### config.mk
export PLATFORM = ihp-sg13g2
export DESIGN_NAME = udcounter_sequencer
export DESIGN_NICKNAME = d
export VERILOG_FILES = /design/src/rtl/udcounter_sequencer.sv
export SDC_FILE = /design/constraint.sdc
export NUM_CORES = 1
export LEC_CHECK = 0
export ABC_CLOCK_PERIOD_IN_PS = 1900
export BUFFER_PORTS_ARGS = -buffer_cell sg13g2_buf_2
export CORE_ASPECT_RATIO = 0.7
export CORE_MARGIN = 17
export CORE_UTILIZATION = 30
export DETAILED_ROUTE_END_ITERATION = 7
export GPL_ROUTABILITY_DRIVEN = 1
export HOLD_SLACK_MARGIN = 0.15
export PLACE_DENSITY = 0.5
export RECOVER_POWER = 100
export SLEW_MARGIN = 20
export SYNTH_ARGS = -nofsm -noshare
export SYNTH_HDL_FRONTEND = slang
export SYNTH_SLANG_ARGS = --single-unit
export TNS_END_PERCENT = 10
### constraint.sdc
create_clock -name clk -period 1.9 [get_ports clk]
set_input_delay 0.19 -clock clk [delete_from_list [all_inputs] [get_ports clk]]
set_output_delay 0.19 -clock clk [all_outputs]
set_load 0.1 [all_outputs]
### src/rtl/udcounter_sequencer.sv
// Initiator-side sequencer for a preset/up-down counter: presets it, counts it down to zero,
// parks it in hold, and cross-checks the counter's carry outputs against a private shadow count.
module udcounter_sequencer #(
  parameter int WIDTH = 8
) (
  input  logic             clk,
  input  logic             reset,
  input  logic             start,
  input  logic [WIDTH-1:0] count_in,
  input  logic             abort,
  output logic [1:0]       ctr_mode,
  output logic [WIDTH-1:0] ctr_preset,
  input  logic             ctr_cout,
  input  logic             ctr_clout,
  output logic             busy,
  output logic             done,
  output logic             aborted,
  output logic             err
);

  typedef enum logic [1:0] {
    IDLE   = 2'd0,
    LOAD   = 2'd1,
    COUNT  = 2'd2,
    FINISH = 2'd3
  } state_t;

  localparam logic [1:0]       MODE_PRESET = 2'b00;
  localparam logic [1:0]       MODE_DOWN   = 2'b01;
  localparam logic [1:0]       MODE_HOLD   = 2'b11;
  localparam logic [WIDTH-1:0] ZERO        = {WIDTH{1'b0}};
  localparam logic [WIDTH-1:0] ONE         = {{(WIDTH-1){1'b0}}, 1'b1};

  state_t           state_r, state_nxt_s;
  logic [WIDTH-1:0] shadow_r, shadow_nxt_s;
  logic [WIDTH-1:0] preset_r, preset_nxt_s;
  logic [1:0]       mode_r, mode_nxt_s;
  logic             primed_r, primed_nxt_s;
  logic             busy_r, busy_nxt_s;
  logic             done_r, done_nxt_s;
  logic             aborted_r, aborted_nxt_s;
  logic             err_r, err_nxt_s;

  // State register
  always_ff @(posedge clk) begin
    if (reset) begin
      state_r <= IDLE;
    end else begin
      state_r <= state_nxt_s;
    end
  end

  // Next-state decode; abort only cancels while the counter is being loaded or counted
  always_comb begin
    state_nxt_s = state_r;
    case (state_r)
      IDLE: begin
        if (start) state_nxt_s = LOAD;
        else       state_nxt_s = IDLE;
      end
      LOAD: begin
        if (abort)                 state_nxt_s = IDLE;
        else if (shadow_r == ZERO) state_nxt_s = FINISH;
        else                       state_nxt_s = COUNT;
      end
      COUNT: begin
        if (abort)                state_nxt_s = IDLE;
        else if (shadow_r == ONE) state_nxt_s = FINISH;
        else                      state_nxt_s = COUNT;
      end
      FINISH:  state_nxt_s = IDLE;
      default: state_nxt_s = IDLE;
    endcase
  end

  // Next values of the registered outputs and the shadow datapath
  always_comb begin
    mode_nxt_s    = mode_r;
    preset_nxt_s  = preset_r;
    shadow_nxt_s  = shadow_r;
    primed_nxt_s  = primed_r;
    busy_nxt_s    = busy_r;
    err_nxt_s     = err_r;
    done_nxt_s    = 1'b0;
    aborted_nxt_s = 1'b0;
    case (state_r)
      IDLE: begin
        if (start) begin
          mode_nxt_s   = MODE_PRESET;
          preset_nxt_s = count_in;
          shadow_nxt_s = count_in;
          busy_nxt_s   = 1'b1;
          err_nxt_s    = 1'b0;
          primed_nxt_s = 1'b0;
        end else begin
          mode_nxt_s = MODE_HOLD;
        end
      end
      LOAD: begin
        if (abort) begin
          mode_nxt_s    = MODE_HOLD;
          busy_nxt_s    = 1'b0;
          aborted_nxt_s = 1'b1;
        end else if (shadow_r == ZERO) begin
          mode_nxt_s = MODE_HOLD;
        end else begin
          mode_nxt_s = MODE_DOWN;
        end
      end
      COUNT: begin
        if (abort) begin
          mode_nxt_s    = MODE_HOLD;
          busy_nxt_s    = 1'b0;
          aborted_nxt_s = 1'b1;
        end else begin
          if (shadow_r != ZERO) shadow_nxt_s = shadow_r - ONE;
          else                  shadow_nxt_s = shadow_r;
          primed_nxt_s = 1'b1;
          // clout is stale on the first edge after a preset, so primed gates the check
          if (primed_r && (ctr_clout != (shadow_r == ONE))) err_nxt_s = 1'b1;
          else                                              err_nxt_s = err_r;
          if (shadow_r == ONE) mode_nxt_s = MODE_HOLD;
          else                 mode_nxt_s = MODE_DOWN;
        end
      end
      FINISH: begin
        mode_nxt_s = MODE_HOLD;
        if ((preset_r != ZERO) && !ctr_cout) err_nxt_s = 1'b1;
        else                                 err_nxt_s = err_r;
        done_nxt_s = 1'b1;
        busy_nxt_s = 1'b0;
      end
      default: begin
        mode_nxt_s = MODE_HOLD;
        busy_nxt_s = 1'b0;
      end
    endcase
  end

  // Output and datapath registers
  always_ff @(posedge clk) begin
    if (reset) begin
      mode_r    <= MODE_HOLD;
      preset_r  <= ZERO;
      shadow_r  <= ZERO;
      primed_r  <= 1'b0;
      busy_r    <= 1'b0;
      done_r    <= 1'b0;
      aborted_r <= 1'b0;
      err_r     <= 1'b0;
    end else begin
      mode_r    <= mode_nxt_s;
      preset_r  <= preset_nxt_s;
      shadow_r  <= shadow_nxt_s;
      primed_r  <= primed_nxt_s;
      busy_r    <= busy_nxt_s;
      done_r    <= done_nxt_s;
      aborted_r <= aborted_nxt_s;
      err_r     <= err_nxt_s;
    end
  end

  assign ctr_mode   = mode_r;
  assign ctr_preset = preset_r;
  assign busy       = busy_r;
  assign done       = done_r;
  assign aborted    = aborted_r;
  assign err        = err_r;

endmodule

# Yosys cells after proc, flatten, opt, wreduce, memory -nomap -nowiden
# Index checks and enable logic that the tools add are counted.
# Widths: inputs -> output; s select.
# classes
n_addsub	1
n_eq_ne	11
n_mux	28
bitwise	1
n_reduce_logical	16
# op_table
op	n
$mux 8	3
$pmux 2 s4	2
$pmux 8 s2	1
$reduce_bool 8->1	2
$mux 2	7
$mux 1	12
$ne 2x2->1 const B	5
$eq 8x1->1 const B	1
$logic_not 8->1	1
$sub 8x1->8 const B	1
$pmux 1 s3	2
$reduce_and 5->1	1
$eq 2x2->1 const B	2
$reduce_and 2->1	2
$reduce_and 4->1	1
$reduce_or 2->1	2
$reduce_and 3->1	1
$reduce_bool 3->1	1
$eq 2x1->1 const B	1
$logic_and 1x1->1	2
$logic_not 2->1	1
$ne 2x1->1 const B	1
$pmux 1 s2	1
$reduce_bool 2->1	1
3 further kinds	3
# word_totals
register_bits	25
input_bits	14
output_inout_bits	14

# Longest topological paths before layout
# Gate-level depths: netlist (run 1).
# depth
depth_word	6
depth_mapped	7

# Worst setup path before layout (run 1)
# OpenSTA, ideal clock, no wires.
# synth_path
path_type	reg2reg
start	register preset_r[0], in the netlist ctr_preset[0]
end	register err_r, in the netlist err
arrival_ns	1.013
path_slack_ns	0.762
stages_incl_launch_ff	6
n_path_buf	0
period_less_slack_ns	1.138
path_cell_list	dfrbpq_1 nor4_1 a221oi_1 nor3_1 nor4_1 nor2b_1
# synth_via
elab_chain_cells	4
# synth_lines
item	line_no	text
from (decl)	36	logic [WIDTH-1:0] preset_r, preset_nxt_s;
from (signal assigned)	153	preset_r <= preset_nxt_s;
$reduce_bool 8->1	128	if ((preset_r != ZERO) && !ctr_cout) err_nxt_s = 1'b1;
$logic_and 1x1->1	128	
$ne 2x2->1 (no source line)	--	
$reduce_and 5->1 (no source line)	--	
to (signal assigned)	159	err_r <= err_nxt_s;
to (decl)	42	logic err_r, err_nxt_s;
# Every way passes these cells.
# A chain may end at the register's enable or synchronous reset.

# Worst setup path in the final report (run 1)
# layout_path
start	register state_r[1]
end	register shadow_r[5]
# layout_via
elab_chain_cells	3
elab_cells_between_ends	8
cone_classes	eq/ne: 4; mux: 1; reduce/logical: 3
# layout_lines
item	line_no	text
from (decl)	34	state_t state_r, state_nxt_s;
from (signal assigned)	49	state_r <= state_nxt_s;
$eq 2x2->1 / $logic_not 2->1 (equally long branches)	86	case (state_r)
$ne 2x2->1 (no source line) / $reduce_bool 2->1 (equally long branches)	--	
$reduce_and 4->1 (no source line)	--	
to (signal assigned)	154	shadow_r <= shadow_nxt_s;
to (decl)	35	logic [WIDTH-1:0] shadow_r, shadow_nxt_s;
# Parallel ways exist; a longest one is shown, timed or not.

==> results.json, run 1 <==
{
  "grt_pass1_vias": 1285,
  "leakage_nw": 308,
  "vdd_drop_max_mv": 1.90,
  "initial_core_util_pct": 31.5,
  "finalHoldWorstSlack_ns": 0.163,
  "drv_slew": 0,
  "crit_type": "reg2reg",
  "synthTopCellsByArea": "dfrbpq_1, nand2_1, a21oi_1",
  "worstMarginPinSlew_ns": 0.454,
  "cap_violations": 0,
  "route.detailed.drc": 0,
  "die_w_um": 141,
  "drive_gt1_share_pct": 10.5,
  "worst-r2r-cell-count": 6,
  "numCtsBuffers": 5,
  "vias": 1166,
  "drt-vias-per-instance": 5.58,
  "ant_nets": 0,
  "num-fill-cells": 518,
  "nets": 222,
  "cts_sinks": 25,
  "setup_viol_count_final": 0,
  "powerDensity_mw_per_mm2": 433,
  "syn_area_mm2": 0.00242,
  "tns_ns": 0,
  "ys_seq_area_share_pct": 50.6,
  "clock-skew-final_ns": 0.00223,
  "clk_pin_slew_ns": 0.05,
  "worst_path_max_delay_cell": "nand2b_1",
  "cts_setup_buffers": 0,
  "rr_endpoint": "shadow_r[5]$_SDFFE_PP0P_",
  "rsz0062_at_grt": "no",
  "portBuffers": 27,
  "gp_congestion": 0.495,
  "antenna_found_initial": 0,
  "drt-total-wl_um": 4830,
  "ios": 28,
  "insertion_delay_ns": 0.19,
  "drtIter0Drc": 73,
  "hold_viol": 0,
  "syn_inst": 150,
  "worstHoldPathType": "in2reg",
  "antenna_cells": 0,
  "cts_tree": "built",
  "fmax_mhz": 777,
  "synth-warning-count": 1,
  "grt_overflow": 0,
  "cp-end-kind": "flip-flop",
  "cp.arrival_ns": 1.36,
  "yosysTopAreaCell": "dfrbpq_1",
  "first_pass_iters": 4,
  "grt_max_degree": 9,
  "synth_top_area_share_pct": 50.6,
  "fin_crit_sh_pct": 67.7,
  "fanout_violations": 0,
  "cts_hold_buf": 0,
  "required_ns": 1.97,
  "cts_htree_levels": 2,
  "ys_types": 29,
  "crit_chain": "buf_1 > nand2b_1 > nand2_1 > buf_1 > nand3_1 > a21oi_1",
  "r2r_setup_slack_ns": 0.61,
  "wl_per_cell_um": 23.1,
  "track_usage_pct": 4.57,
  "path_max_fanout": 8,
  "critPathMaxStageDelay_ns": 0.23,
  "cpMostUsedCell": "buf_1",
  "fp.dieH_um": 109,
  "crit_path_start_kind": "flip-flop",
  "taps": 0,
  "cts_max_path_buffers": 2,
  "grt_pass1_wl_um": 7910,
  "ctsResizeCount": 0,
  "syn_avg_cell_area_um2": 16.1,
  "slew_headroom_pct": 81.9,
  "status": "finished, final reports clean",
  "cp-endpoint": "shadow_r[5]$_SDFFE_PP0P_",
  "final_common_cell": "nand2_1",
  "synth-main-ff-cell": "dfrbpq_1",
  "syn_to_final_growth_pct": 17.5,
  "die-area_mm2": 0.0154,
  "hpwl_um": 3950,
  "core_mm2": 0.00769,
  "final_cell_mix": "nand2_1, dfrbpq_1, tiehi, buf_1, a21oi_1",
  "crit_path_start": "state_r[1]$_SDFF_PP0_",
  "cts_root_buf": "buf_4",
  "period_needed_ns": 1.29,
  "r2r_start": "state_r[1]$_SDFF_PP0_",
  "rows": 19,
  "yosys_register_bits": 25
}
## metrics by stage
| stage | setup slack (ns) | power [mW] | cells | util [%] | instance area, µm² |
|---|---|---|---|---|---|
| after detailed placement | 0.614 | 1.03 | 201 | 36.2 | 2790 |
| after global placement | 0.644 | 1.03 | 201 | 36.2 | 2790 |
| after CTS | 0.589 | 1.25 | 209 | 37.4 | 2870 |
| after floorplan | 0.762 | 0.973 | 174 | - | 2590 |
| final | 0.613 | 1.23 | 209 | 37.0 | 2840 |
| after global routing | 0.448 | 1.29 | 209 | 37.0 | 2840 |
## state kept, by name, summed over array words and instances (netlist names)
signal	count
ctr_preset	8
state_r	2
err	1
done	1
aborted	1
primed_r	1
ctr_mode	2
busy	1
shadow_r	8
## cell type report
cell class	count	area (µm²)	area share [%]
clock buffer	5	72.6	2.55
tie	25	181	6.38
multi-input combinational	111	1040	36.7
inverter	5	27.2	0.957
clock inverter	3	16.3	0.574
sequential	25	1220	43.1
timing repair buffer	35	278	9.76
## metal layers
| metal | up-vias | global-route usage, % | wire length [µm] |
|---|---|---|---|
| Metal5 | - | 0 | 0 |
| Metal4 | 0 | 0 | 68 |
| Metal3 | 18 | 8.17 | 2410 |
| Metal2 | 514 | 10.3 | 2350 |
| Metal1 | 634 | - | - |
## critical path, delay by kind of cell (launching register included)
family | cells | cell delay [ns]
flip-flops | 1 | 0.19
buffers and inverters | 2 | 0.34
AO/OA/AOI/OAI | 1 | 0.09
AND/OR/NAND/NOR | 3 | 0.54
## worst min path at each step
stage | from | endpoint | depth (start not counted)
global route | reset | busy$_SDFFE_PP0P_ | 2
CTS | reset | ctr_preset[1]$_SDFFE_PP0P_ | 2
floorplan | primed_r$_SDFFE_PP0P_ | primed_r$_SDFFE_PP0P_ | 2
detailed placement | primed_r$_SDFFE_PP0P_ | primed_r$_SDFFE_PP0P_ | 2
finish | reset | busy$_SDFFE_PP0P_ | 2
global placement | ctr_preset[2]$_SDFFE_PP0P_ | ctr_preset[2]$_SDFFE_PP0P_ | 2
## logic make-up (layout without fill, tap and decap cells)
group,count (synthesis),after routing,synth area share [%]
AND/OR/NAND/NOR,72,72,26.6
AO/OA/AOI/OAI,36,36,14.8
flip-flops,25,25,50.6
buffers and inverters,13,48,5.77
XOR/XNOR,2,2,1.20
other,1,25,0.300
multiplexers,1,1,0.750
## cells in the mapped netlist (all sizes together) (4+ instances only)
| cell type | n |
|---|---|
| nor4 | 7 |
| nor2 | 9 |
| buf | 7 |
| and2 | 4 |
| nand2b | 4 |
| o21ai | 12 |
| nand2 | 27 |
| dfrbpq | 25 |
| nand3 | 6 |
| inv | 5 |
| nor3 | 10 |
| a21oi | 17 |
## where the power goes
group	total (mW)	switching (mW)	internal (mW)
logic	0.229	0.167	0.0621
registers	0.782	0.0243	0.757
clock network	0.219	0.117	0.102
Power figures use the tool's default switching activity.
==> run 2, diff against run 1 <==
--- a/config.mk
+++ b/config.mk
@@ -5,7 +5,7 @@
 export SDC_FILE = /design/constraint.sdc
 export NUM_CORES = 1
 export LEC_CHECK = 0
-export ABC_CLOCK_PERIOD_IN_PS = 1900
+export ABC_CLOCK_PERIOD_IN_PS = 1300
 export BUFFER_PORTS_ARGS = -buffer_cell sg13g2_buf_2
 export CORE_ASPECT_RATIO = 0.7
 export CORE_MARGIN = 17
==> constraint.sdc (replaced) <==
create_clock -name clk -period 1.3 [get_ports clk]
set_input_delay 0.13 -clock clk [delete_from_list [all_inputs] [get_ports clk]]
set_output_delay 0.13 -clock clk [all_outputs]
set_load 0.1 [all_outputs]
==> run 2 against run 1 <==
- utilization grew 2.5 points
- hold slack gained 0.084 ns
- worst setup slack lost 0.51 ns
- sequential share of layout area shrank 2.8 points
- final area grew 6.9%
- critical path type is now in2reg
- largest cell class unchanged
- highest routed layer unchanged
==> results.json, run 2 (synthesis gave the netlist of run 1 again) <==
{
  "antenna_found_initial": 0,
  "drive_gt1_share_pct": 10.3,
  "holdPathStages": 4,
  "rows": 19,
  "fanout_violations": 0,
  "top_layer": "Metal4",
  "nets": 236,
  "p_sw_share_pct": 24.9,
  "metal4_length_um": 102,
  "cts_tree": "built",
  "drt-metal2-wl_um": 2500,
  "insertion_delay_ns": 0.19,
  "clock-skew-final_ns": 0.00490,
  "drt-total-wl_um": 5020,
  "tns_ns": 0,
  "worst_path_max_delay_cell": "dlygate4sd3_1",
  "slew_headroom_pct": 83.0,
  "die_w_um": 141,
  "worst-r2r-cell-count": 6,
  "final_cell_mix": "nand2_1, buf_1, dfrbpq_1, tiehi, a21oi_1",
  "wl_metal3_um": 2420,
  "taps": 0,
  "worstMarginPinSlew_ns": 0.427,
  "cts_root_buf": "buf_4",
  "crit_chain": "dlygate4sd3_1 > buf_2 > and2_1 > nor3_2 > buf_1 > o21ai_1 > a22oi_1 > a21oi_1",
  "required_ns": 1.37,
  "grt_max_degree": 9,
  "seq_area_mm2": 0.00122,
  "drt-vias-per-instance": 5.35,
  "cp.arrival_ns": 1.27,
  "route.detailed.drc": 0,
  "leakage_nw": 301,
  "fp.dieH_um": 109,
  "ant_nets": 0,
  "syn_to_final_growth_pct": 25.6,
  "numCtsBuffers": 5,
  "grt_pass1_vias": 1244,
  "initial_core_util_pct": 31.5,
  "p_int_mw": 1.37,
  "cts_htree_levels": 2,
  "p_clk_share_pct": 17.5,
  "die-area_mm2": 0.0154,
  "drtIter0Drc": 146,
  "path_max_fanout": 6,
  "ios": 28,
  "multiInputGateArea_mm2": 0.00105,
  "p_seq_share_pct": 62.9,
  "antenna_cells": 0,
  "power_switching_uw": 453,
  "grt_overflow": 0,
  "cp-end-kind": "flip-flop",
  "drv_slew": 0,
  "vias": 1193,
  "cts_max_path_buffers": 2,
  "fmax_mhz": 833,
  "first_pass_iters": 4,
  "status": "finished, final reports clean",
  "total_power_mw": 1.82,
  "final_common_cell": "nand2_1",
  "core_mm2": 0.00769,
  "track_usage_pct": 4.79,
  "portBuffers": 27,
  "setup_viol_count_final": 0,
  "hold_viol": 0,
  "grt_pass1_wl_um": 8220,
  "hpwl_um": 4020,
  "gp_congestion": 0.487,
  "crit_path_start_kind": "primary input",
  "rsz0062_at_grt": "no",
  "crit_type": "in2reg",
  "clk_pin_slew_ns": 0.05,
  "num-fill-cells": 503,
  "cap_violations": 0,
  "fin_crit_sh_pct": 92.4,
  "vdd_drop_max_mv": 4.53,
  "comb_power_share_pct": 19.6,
  "critPathMaxStageDelay_ns": 0.36,
  "period_needed_ns": 1.20,
  "wl_per_cell_um": 22.5,
  "cts_sinks": 25,
  "worstHoldPathType": "in2reg",
  "powerDensity_mw_per_mm2": 599
}
run 2: cell types whose count changed in the layout (fill, tap and decap cells not counted), sizes merged:
cell and change:
dlygate4sd3 +10, buf +4
run 2: per-layer routing:
layer	vias up	global-route usage [%]
Metal5	-	0
Metal4	0	0
Metal3	25	8.24
Metal2	505	11.2
Metal1	663	-
run 2: per-stage QoR:
stage	setup slack (ns)	instances	cell area (µm²)	hold slack, ns	util [%]
after detailed placement	0.146	204	2810	0.303	36.5
after CTS	0.0548	222	3060	0.224	39.8
after global placement	0.193	204	2810	0.301	36.5
after global routing	0.0188	223	3040	0.275	39.5
after floorplan	0.162	174	2590	0.230	-
final	0.0991	223	3040	0.247	39.5
run 2: power by group through the flow:
stage	combinational (mW)	sequential, mW	clock (mW)
global placement	0.345	1.16	0
floorplan	0.165	1.26	0
finish	0.356	1.14	0.319
detailed placement	0.346	1.16	0
CTS	0.366	1.14	0.341
global route	0.391	1.15	0.374
run 2: timing repair:
action | in CTS | in global routing
setup buffers | 0 | 1
setup endpoints to repair | 0 | 5
resized for setup | 0 | 1
hold endpoints to repair | 11 | 0
hold buffers | 10 | 0
run 2: final cells by class:
type,instances,share of cell area [%]
sequential,25,40.3
multi-input combinational,111,34.4
timing repair buffer,49,15.5
tie,25,5.97
clock buffer,5,2.39
inverter,5,0.896
clock inverter,3,0.537
run 2: worst paths after layout:
path                                       startpoint                  endpoint  slack (ns)
worst max-delay path                            abort  shadow_r[3]$_SDFFE_PP0P_         0.1
worst min-delay path                        ctr_clout          err$_SDFFE_PP0P_        0.25
worst max register to register  state_r[1]$_SDFF_PP0_     state_r[0]$_SDFF_PP0_        0.15
worst min register to register      busy$_SDFFE_PP0P_         busy$_SDFFE_PP0P_        0.32
run 2: critical path, delay by kind of cell:
| family | cells | cell delay [ns] |
|---|---|---|
| AND/OR/NAND/NOR | 2 | 0.26 |
| AO/OA/AOI/OAI | 3 | 0.24 |
| buffers and inverters | 3 | 0.64 |
==> run 3, diff against run 2 <==
--- a/config.mk
+++ b/config.mk
@@ -7,13 +7,15 @@
 export LEC_CHECK = 0
 export ABC_CLOCK_PERIOD_IN_PS = 1300
 export BUFFER_PORTS_ARGS = -buffer_cell sg13g2_buf_2
+export CELL_PAD_IN_SITES_DETAIL_PLACEMENT = 1
+export CELL_PAD_IN_SITES_GLOBAL_PLACEMENT = 2
 export CORE_ASPECT_RATIO = 0.7
 export CORE_MARGIN = 17
 export CORE_UTILIZATION = 30
 export DETAILED_ROUTE_END_ITERATION = 7
 export GPL_ROUTABILITY_DRIVEN = 1
 export HOLD_SLACK_MARGIN = 0.15
-export PLACE_DENSITY = 0.5
+export PLACE_DENSITY = 0.73
 export RECOVER_POWER = 100
 export SLEW_MARGIN = 20
 export SYNTH_ARGS = -nofsm -noshare
==> run 3 against run 2 <==
- first-iteration DRC count shrank 56%
- worst setup slack lost 0.0043 ns
- utilization is the same
- largest cell class unchanged
- largest power group unchanged
==> results.json, run 3 (synthesis gave the netlist of run 1 again) <==
{
  "status": "finished, final reports clean",
  "cts_root_buf": "buf_4",
  "taps": 0,
  "antenna_cells": 0,
  "crit_family": "buffers and inverters",
  "grt_overflow": 0,
  "crit_type": "in2reg",
  "fanout_violations": 0,
  "worst_path_max_delay_cell": "dlygate4sd3_1",
  "total_power_mw": 1.84,
  "clock-skew-final_ns": 0.00513,
  "worstHoldPathType": "in2reg",
  "pre_cts_ws_ns": 0.192,
  "nets": 236,
  "fin_crit_sh_pct": 92.7,
  "slew_headroom_pct": 82.9,
  "final_cell_mix": "nand2_1, buf_1, dfrbpq_1, tiehi, a21oi_1",
  "cap_violations": 0,
  "syn_to_final_growth_pct": 25.6,
  "hpwl_um": 4330,
  "grt_pass1_vias": 1380,
  "cp-end-kind": "flip-flop",
  "cts_tree": "built",
  "die_w_um": 141,
  "ant_nets": 0,
  "insertion_delay_ns": 0.20,
  "drt-vias-per-instance": 5.48,
  "finish.utilization_pct": 39.5,
  "fp.dieH_um": 109,
  "initial_core_util_pct": 31.5,
  "cts_max_path_buffers": 2,
  "core_mm2": 0.00769,
  "period_needed_ns": 1.21,
  "design_area_mm2": 0.00304,
  "hold_viol": 0,
  "die-area_mm2": 0.0154,
  "finalHoldWorstSlack_ns": 0.233,
  "drtIter0Drc": 64,
  "ios": 28,
  "path_buf_inv": 3,
  "numCtsBuffers": 5,
  "track_usage_pct": 5.16,
  "drt-total-wl_um": 5490,
  "drive_gt1_share_pct": 10.3,
  "portBuffers": 27,
  "grt_pass1_wl_um": 8820,
  "required_ns": 1.35,
  "clk_pin_slew_ns": 0.05,
  "rows": 19,
  "wl_per_cell_um": 24.6,
  "crit_path_start_kind": "primary input",
  "first_pass_iters": 4,
  "powerDensity_mw_per_mm2": 605,
  "drv_slew": 0,
  "vias": 1221,
  "fmax_mhz": 830,
  "cts_sinks": 25,
  "leakage_nw": 281,
  "fin_ws_ns": 0.0948,
  "grt_max_degree": 9,
  "dp.cells": 205,
  "worstMarginPinSlew_ns": 0.430,
  "route.detailed.drc": 0,
  "critPathMaxStageDelay_ns": 0.36,
  "setup_viol_count_final": 0,
  "post_dp_cell_area_mm2": 0.00282,
  "gp_congestion": 0.537,
  "antenna_found_initial": 0,
  "vdd_drop_max_mv": 4.92,
  "cts_setup_buffers": 0,
  "cp.arrival_ns": 1.26,
  "final_common_cell": "nand2_1",
  "num-fill-cells": 568,
  "path_max_fanout": 6,
  "rsz0062_at_grt": "no",
  "tns_ns": 0,
  "crit_chain": "dlygate4sd3_1 > buf_2 > and2_1 > nor3_2 > buf_1 > o21ai_1 > a221oi_1",
  "finalNonFillerCells": 223,
  "cts_htree_levels": 2
}
==> run 3: cell counts in the layout (fill, tap and decap cells not counted) <==
No cell type changed its count.
==> run 3: timing repair <==
item                      CTS  global route
hold endpoints to repair   11             0
resized for setup           0             0
hold buffers               10             0
==> run 3: final cells by class <==
| type | instances | area, µm² | share of cell area, % |
|---|---|---|---|
| Clock buffer | 5 | 72.6 | 2.39 |
| Multi-Input combinational cell | 111 | 1050 | 34.4 |
| Timing Repair Buffer | 49 | 470 | 15.5 |
| Tie cell | 25 | 181 | 5.97 |
| Inverter | 5 | 27.2 | 0.896 |
| Clock inverter | 3 | 16.3 | 0.537 |
| Sequential cell | 25 | 1220 | 40.3 |
==> run 3: where the power goes <==
part / internal (mW) / switching, mW / total [mW]
sequential: 1.11 / 0.0376 / 1.14
combinational: 0.111 / 0.256 / 0.366
clock: 0.149 / 0.179 / 0.328
==> run 3: worst register-to-register path, stage delays in order (launching register included) <==
cell and delay [ns]:
dfrbpq_1 0.25, buf_1 0.15, nor2b_2 0.21, nand3_1 0.10
and2_1 0.13, a221oi_1 0.17
==> run 3: final timing paths <==
kind	cells after the start	end	slack, ns	from
worst min-delay path	4	err$_SDFFE_PP0P_	0.23	ctr_clout
worst min register to register	2	primed_r$_SDFFE_PP0P_	0.32	primed_r$_SDFFE_PP0P_
worst max register to register	5	shadow_r[6]$_SDFFE_PP0P_	0.15	state_r[1]$_SDFF_PP0_
worst max-delay path	7	shadow_r[6]$_SDFFE_PP0P_	0.09	abort
==> run 3: layer usage <==
metal	track usage, %	part of all wire (%)	vias up	wire length [µm]
Metal5	0	0	-	0
Metal3	8.80	49	9	2680
Metal4	0	0.33	0	18
Metal2	12.2	51	549	2790
Metal1	-	-	663	-
